==> config.mk <==
export PLATFORM = ihp-sg13g2
export DESIGN_NAME = axi4_lite_req_arbiter
export DESIGN_NICKNAME = d
export VERILOG_FILES = /design/src/rtl/axi4_lite_req_arbiter.sv
export SDC_FILE = /design/constraint.sdc
export NUM_CORES = 1
export LEC_CHECK = 0
export BUFFER_PORTS_ARGS = -buffer_cell sg13g2_buf_4
export CAP_MARGIN = 20
export CORE_MARGIN = 20
export CORE_UTILIZATION = 47
export CTS_BUF_LIST = sg13g2_buf_4
export DETAILED_ROUTE_END_ITERATION = 7
export PLACE_DENSITY = 0.95
export SYNTH_ARGS = -nofsm -noshare
export SYNTH_HDL_FRONTEND = slang
export SYNTH_SLANG_ARGS = --single-unit
==> constraint.sdc <==
create_clock -name clk -period 2.4 [get_ports clk]
set_input_delay 0.24 -clock clk [delete_from_list [all_inputs] [get_ports clk]]
set_output_delay 0.24 -clock clk [all_outputs]
set_load 0.05 [all_outputs]
==> src/rtl/axi4_lite_req_arbiter.sv <==
// rtl/axi4_lite_req_arbiter.sv - round-robin arbiter sharing one AXI4-Lite master port
// Optional macro AXI_ARB_TIMEOUT_EN aborts stalled AXI wait states with DECERR.
module axi4_lite_req_arbiter #(
    parameter int NUM_REQ        = 2,
    parameter int TIMEOUT_CYCLES = 256
) (
    input  logic                  clk,
    input  logic                  reset,
    input  logic [NUM_REQ-1:0]    req_valid,
    input  logic [NUM_REQ-1:0]    req_write,
    input  logic [NUM_REQ*32-1:0] req_addr,
    input  logic [NUM_REQ*32-1:0] req_wdata,
    output logic [NUM_REQ-1:0]    req_ready,
    output logic [NUM_REQ-1:0]    rsp_valid,
    output logic [31:0]           rsp_rdata,
    output logic [1:0]            rsp_resp,
    output logic [31:0]           AWADDR,
    output logic                  AWVALID,
    input  logic                  AWREADY,
    output logic [31:0]           WDATA,
    output logic                  WVALID,
    input  logic                  WREADY,
    input  logic [1:0]            BRESP,
    input  logic                  BVALID,
    output logic                  BREADY,
    output logic [31:0]           ARADDR,
    output logic                  ARVALID,
    input  logic                  ARREADY,
    input  logic [31:0]           RDATA,
    input  logic [1:0]            RRESP,
    input  logic                  RVALID,
    output logic                  RREADY
);
    localparam int IDX_W = $clog2(NUM_REQ);

    typedef enum logic [2:0] {
        S_IDLE, S_WR_ADDR, S_WR_RESP, S_RD_ADDR, S_RD_DATA, S_DONE
    } state_t;

    state_t             r_state;
    logic [IDX_W-1:0]   r_last;
    logic [IDX_W-1:0]   r_gnt;
    logic [31:0]        r_addr;
    logic [31:0]        r_wdata;
    logic               r_awvalid;
    logic               r_wvalid;
    logic               r_bready;
    logic               r_arvalid;
    logic               r_rready;
    logic [NUM_REQ-1:0] r_rsp_valid;
    logic [31:0]        r_rdata;
    logic [1:0]         r_resp;

    logic               w_any;
    logic [IDX_W-1:0]   w_pick;
    int                 w_idx;
    logic [NUM_REQ-1:0] w_pick_oh;
    logic [NUM_REQ-1:0] w_gnt_oh;
    logic               w_progress;

    // Scan downward so the nearest requester after r_last is the one left standing.
    always_comb begin
        w_any  = 1'b0;
        w_pick = '0;
        w_idx  = 0;
        for (int k = NUM_REQ; k >= 1; k--) begin
            w_idx = int'(r_last) + k;
            if (w_idx >= NUM_REQ) w_idx = w_idx - NUM_REQ;
            if (req_valid[w_idx[IDX_W-1:0]]) begin
                w_any  = 1'b1;
                w_pick = w_idx[IDX_W-1:0];
            end
        end
    end

    always_comb begin
        case (r_state)
            S_WR_ADDR: w_progress = (!r_awvalid || AWREADY) && (!r_wvalid || WREADY);
            S_WR_RESP: w_progress = BVALID;
            S_RD_ADDR: w_progress = ARREADY;
            S_RD_DATA: w_progress = RVALID;
            default:   w_progress = 1'b0;
        endcase
    end

    assign w_pick_oh = NUM_REQ'(1) << w_pick;
    assign w_gnt_oh  = NUM_REQ'(1) << r_gnt;
    assign req_ready = (r_state == S_IDLE && w_any && !reset) ? w_pick_oh : '0;

`ifdef AXI_ARB_TIMEOUT_EN
    logic [15:0] r_tmo;
    logic        w_wait;
    assign w_wait = (r_state == S_WR_ADDR) || (r_state == S_WR_RESP) ||
                    (r_state == S_RD_ADDR) || (r_state == S_RD_DATA);
`else
    logic w_unused_tmo;
    assign w_unused_tmo = ^TIMEOUT_CYCLES;
`endif

    always_ff @(posedge clk) begin
        if (reset) begin
            r_state     <= S_IDLE;
            r_last      <= IDX_W'(NUM_REQ - 1);
            r_gnt       <= '0;
            r_addr      <= '0;
            r_wdata     <= '0;
            r_awvalid   <= 1'b0;
            r_wvalid    <= 1'b0;
            r_bready    <= 1'b0;
            r_arvalid   <= 1'b0;
            r_rready    <= 1'b0;
            r_rsp_valid <= '0;
            r_rdata     <= '0;
            r_resp      <= '0;
`ifdef AXI_ARB_TIMEOUT_EN
            r_tmo       <= '0;
`endif
        end else begin
            r_rsp_valid <= '0;
            case (r_state)
                S_IDLE: begin
                    if (w_any) begin
                        r_gnt   <= w_pick;
                        r_last  <= w_pick;
                        r_addr  <= req_addr[32*w_pick +: 32];
                        r_wdata <= req_wdata[32*w_pick +: 32];
                        if (req_write[w_pick]) begin
                            r_state   <= S_WR_ADDR;
                            r_awvalid <= 1'b1;
                            r_wvalid  <= 1'b1;
                        end else begin
                            r_state   <= S_RD_ADDR;
                            r_arvalid <= 1'b1;
                        end
                    end
                end
                S_WR_ADDR: begin
                    if (AWREADY) r_awvalid <= 1'b0;
                    if (WREADY)  r_wvalid  <= 1'b0;
                    if (w_progress) begin
                        r_state  <= S_WR_RESP;
                        r_bready <= 1'b1;
                    end
                end
                S_WR_RESP: begin
                    if (BVALID) begin
                        r_bready    <= 1'b0;
                        r_resp      <= BRESP;
                        r_rdata     <= '0;
                        r_rsp_valid <= w_gnt_oh;
                        r_state     <= S_DONE;
                    end
                end
                S_RD_ADDR: begin
                    if (ARREADY) begin
                        r_arvalid <= 1'b0;
                        r_rready  <= 1'b1;
                        r_state   <= S_RD_DATA;
                    end
                end
                S_RD_DATA: begin
                    if (RVALID) begin
                        r_rready    <= 1'b0;
                        r_rdata     <= RDATA;
                        r_resp      <= RRESP;
                        r_rsp_valid <= w_gnt_oh;
                        r_state     <= S_DONE;
                    end
                end
                default: r_state <= S_IDLE;
            endcase
`ifdef AXI_ARB_TIMEOUT_EN
            // A handshake on the expiry cycle wins; only a true stall aborts.
            if (w_wait && !w_progress) r_tmo <= r_tmo + 16'd1;
            else                       r_tmo <= '0;
            if (w_wait && !w_progress && r_tmo == 16'(TIMEOUT_CYCLES - 1)) begin
                r_awvalid   <= 1'b0;
                r_wvalid    <= 1'b0;
                r_bready    <= 1'b0;
                r_arvalid   <= 1'b0;
                r_rready    <= 1'b0;
                r_resp      <= 2'b11;
                r_rdata     <= '0;
                r_rsp_valid <= w_gnt_oh;
                r_state     <= S_DONE;
            end
`endif
        end
    end

    assign rsp_valid = r_rsp_valid;
    assign rsp_rdata = r_rdata;
    assign rsp_resp  = r_resp;
    assign AWADDR    = r_addr;
    assign AWVALID   = r_awvalid;
    assign WDATA     = r_wdata;
    assign WVALID    = r_wvalid;
    assign BREADY    = r_bready;
    assign ARADDR    = r_addr;
    assign ARVALID   = r_arvalid;
    assign RREADY    = r_rready;

endmodule

==> impl_metrics.xml <==
<?xml version="1.0" encoding="UTF-8"?>
<metrics>
  <group name="job">
    <metric name="max-cap-violations" unit="">0</metric>
  </group>
  <group name="power">
    <metric name="pwrdens" unit="nW/um^2">365.5</metric>
    <metric name="ir_worst_vdd" unit="V">0.006064</metric>
    <metric name="static-leakage-power" unit="uW">0.4169</metric>
  </group>
  <group name="logic_synthesis">
    <metric name="synth_compound_gate_area_share" unit="%">15.42</metric>
    <metric name="synthXorXnorAreaFrac" unit="%">0</metric>
    <metric name="synth_sequential_area_ratio" unit="%">57.26</metric>
    <metric name="mappedNetlistArea" unit="sq um">9413</metric>
    <metric name="synth_comb_area_leader" unit="">simple AND/OR/NAND/NOR gates</metric>
    <metric name="ys_seq_elements" unit="">110</metric>
    <metric name="synthesis.instances" unit="">561</metric>
    <metric name="post_synth_and_or_nand_nor_area_fraction" unit="%">18.74</metric>
    <metric name="multiplexer_share_of_the_synthesized_area" unit="%">0</metric>
    <metric name="synthesis.area_per_instance" unit="sq um">16.78</metric>
    <metric name="synth_warnings" unit="">1</metric>
    <metric name="yosysUniqueCellTypes" unit="">26</metric>
  </group>
  <group name="die">
    <metric name="top_level_ports" unit="">314</metric>
    <metric name="std_cell_rows" unit="">36</metric>
    <metric name="floorplan.tapcells" unit="">0</metric>
    <metric name="starting_density" unit="%">49.02</metric>
    <metric name="core_area" unit="sq um">19200</metric>
    <metric name="die_x" unit="um">181.5</metric>
    <metric name="die_height" unit="um">181.5</metric>
    <metric name="die_area" unit="sq um">32950</metric>
  </group>
  <group name="timing">
    <metric name="drv_fanout" unit="">1</metric>
    <metric name="final.setup_skew" unit="ps">7.294</metric>
    <metric name="post-route-min-period" unit="ps">1587</metric>
    <metric name="timing.final.crit_share" unit="%">66.14</metric>
    <metric name="worst_pin_slew" unit="ps">430.4</metric>
    <metric name="report.final.setup_viol" unit="">0</metric>
    <metric name="fin_tns_setup" unit="ps">0</metric>
    <metric name="achievable-frequency" unit="MHz">630.0</metric>
    <metric name="maxSlewViolCount" unit="">0</metric>
    <metric name="timing.slew.headroom" unit="%">82.84</metric>
    <metric name="rsz0062_at_grt" unit="">no</metric>
    <metric name="timing.final.hold_violations" unit="">0</metric>
  </group>
  <group name="place">
    <metric name="io_buffers" unit="">313</metric>
    <metric name="place.gp.congestion" unit="">0.6257</metric>
    <metric name="detailedPlacementHpwl" unit="um">26480</metric>
  </group>
  <group name="grt">
    <metric name="initial_antenna_violation_count" unit="">0</metric>
    <metric name="grt_start_max_net_pins" unit="">17</metric>
    <metric name="grt_util_all_layers" unit="%">12.17</metric>
    <metric name="wire_length_of_the_first_global_routing_pass" unit="um">44130</metric>
    <metric name="grt-ovfl-total" unit="">0</metric>
    <metric name="grt_pass1_vias" unit="">5477</metric>
  </group>
  <group name="detailed_routing">
    <metric name="routed-wl-metal4" unit="um">1356</metric>
    <metric name="maxUsedRoutingLayer" unit="">Metal5</metric>
    <metric name="wl_metal2" unit="um">16630</metric>
    <metric name="total_number_of_vias" unit="">5511</metric>
    <metric name="drt-initial-drc-count" unit="">406</metric>
    <metric name="drt.antenna.violating_nets" unit="">0</metric>
    <metric name="wl_per_cell" unit="um">31.04</metric>
    <metric name="dr.pass1.iters" unit="">5</metric>
    <metric name="route.metal3.wl" unit="um">12420</metric>
    <metric name="drt_wl_total" unit="um">30420</metric>
    <metric name="drt_drc" unit="">0</metric>
    <metric name="detail_route.vias_per_cell" unit="">5.623</metric>
  </group>
  <group name="cells_and_area">
    <metric name="fin_nets" unit="">1155</metric>
    <metric name="drive_gt1_share" unit="%">33.98</metric>
    <metric name="num_antenna_cells" unit="">0</metric>
    <metric name="area_growth" unit="%">55.80</metric>
    <metric name="fin_util" unit="%">76.37</metric>
  </group>
  <group name="critical_path">
    <metric name="cp.arrival" unit="ps">1350</metric>
    <metric name="worstSetupPathType" unit="">register to primary output</metric>
    <metric name="cp-start-kind" unit="">register</metric>
    <metric name="required_time_of_the_critical_path" unit="ps">2160</metric>
    <metric name="category_of_the_worst_setup_path_capture_point" unit="">primary output</metric>
    <metric name="worst-path-max-fanout" unit="">8</metric>
  </group>
  <group name="clocking">
    <metric name="worst_skew_pair.late_latency" unit="ps">300</metric>
    <metric name="clock_sink_count" unit="">110</metric>
    <metric name="post_cts.repair.setup_buffers" unit="">0</metric>
    <metric name="post_cts_resize_count" unit="">0</metric>
    <metric name="clkSlewWorstSetupHoldPaths" unit="ps">50</metric>
    <metric name="h-tree-depth" unit="">4</metric>
    <metric name="clockRootBuffer" unit="">buf_4</metric>
    <metric name="cts_tree" unit="">built</metric>
    <metric name="cts_made_buffers" unit="">17</metric>
    <metric name="clk_path_buf_depth" unit="">2</metric>
    <metric name="ctsHoldBuffers" unit="">0</metric>
  </group>
  <group name="run_status">
    <metric name="status" unit="">finished, violations left</metric>
    <metric name="violated_checks" unit="">max-fanout violations</metric>
  </group>
  <group name="worst_hold_path">
    <metric name="timing.hold.worst.class" unit="">primary input to register</metric>
  </group>
</metrics>
-- final cells by class --
class	count	area [sq um]
Clock buffer	17	246.8
Tie cell	110	798.3
Fill cell	783	4538
Sequential cell	110	5389
Inverter	10	54.43
Timing Repair Buffer	369	4950
Multi-Input combinational cell	362	3217
Clock inverter	2	10.89
-- cell usage after synthesis --
cell      instances  area share, %
buf_4            10            1.5
nand4_1           1           0.12
tiehi             1          0.077
buf_1            49            3.8
and2_1            4           0.39
o21ai_1           5           0.48
nand2b_1          3           0.29
nand3_1          38            3.7
nor2_1            8           0.62
nand3b_1          3           0.40
nor4_2            2           0.46
a21oi_2           1           0.15
or3_1             1           0.13
a21o_1            5           0.67
a221oi_1          6           0.93
a22oi_1          65            7.5
buf_8             5            1.3
buf_2            14            1.3
nor4_1            2           0.23
nor2b_1           3           0.29
nor3_1            5           0.48
nand2_1         150             12
inv_1            10           0.58
dfrbpq_1        110             57
a21oi_1          59            5.7
or2_1             1          0.096
-- cells by family (layout without fill, tap and decap cells) --
logic type	Yosys count	after routing
AOI/OAI and AO/OA	141	141
buffers and inverters	88	398
DFF	110	110
other	1	110
and+or+nand+nor	221	221
-- critical path, cell delays in order (launching register included) --
cell	delay [ps]
dfrbpq_1	230
or3_1	230
nor4_2	330
buf_4	250
-- sequential cells by signal, indices dropped and copies added (netlist names) --
signal and count:
ARADDR 32, ARVALID 1, AWVALID 1, BREADY 1, RREADY 1, WDATA 32
WVALID 1, r_gnt 1, r_last 1, r_state 3, rsp_rdata 32, rsp_resp 2
rsp_valid 2
-- report_power, final --
group	total, uW	internal (uW)	switching [uW]
logic	1750	642	1110
registers	2960	2830	138
clock network	645	262	383
-- per-layer routing --
layer,global-route usage [%],vias to the layer above
Metal2,33.30,2584
Metal1,-,2718
Metal3,16.94,207
Metal4,0.4610,2
Metal5,0,-
-- layout by cell type, fill, tap and decap left out, types with 6 or more instances in the layout --
cell,n
a221oi_1,6
inv_1,12
nand2_1,150
nor2_1,8
dfrbpq_1,110
buf_1,56
a22oi_1,65
buf_4,330
tiehi,110
nand3_1,38
a21oi_1,59
-- worst paths after layout --
check,start,to,slack [ps],cells past startpoint
min reg2reg,WDATA[21]$_SDFFE_PP0P_,WDATA[21]$_SDFFE_PP0P_,300,2
max,r_state[1]$_SDFFE_PP0P_,req_ready[0],810,3
min,reset,WDATA[23]$_SDFFE_PP0P_,70,2
max reg2reg,r_state[1]$_SDFFE_PP0P_,rsp_resp[0]$_SDFFE_PP0P_,810,7
-- metrics by stage --
step / instances / power [uW] / instance area, sq um / setup slack [ps] / hold WS, ps
3_5_place_dp: 961 / 4744 / 14410 / 882.6 / 286.0
6_report: 980 / 5360 / 14670 / 812.6 / 69.97
4_1_cts: 980 / 5366 / 14670 / 814.6 / 60.39
2_1_floorplan: 670 / 4033 / 10200 / 1314 / 252.9
3_3_place_gp: 961 / 4697 / 14410 / 923.7 / 274.4
5_1_grt: 980 / 5534 / 14670 / 698.3 / 28.29
No activity file was read; power rests on OpenSTA's default activity.
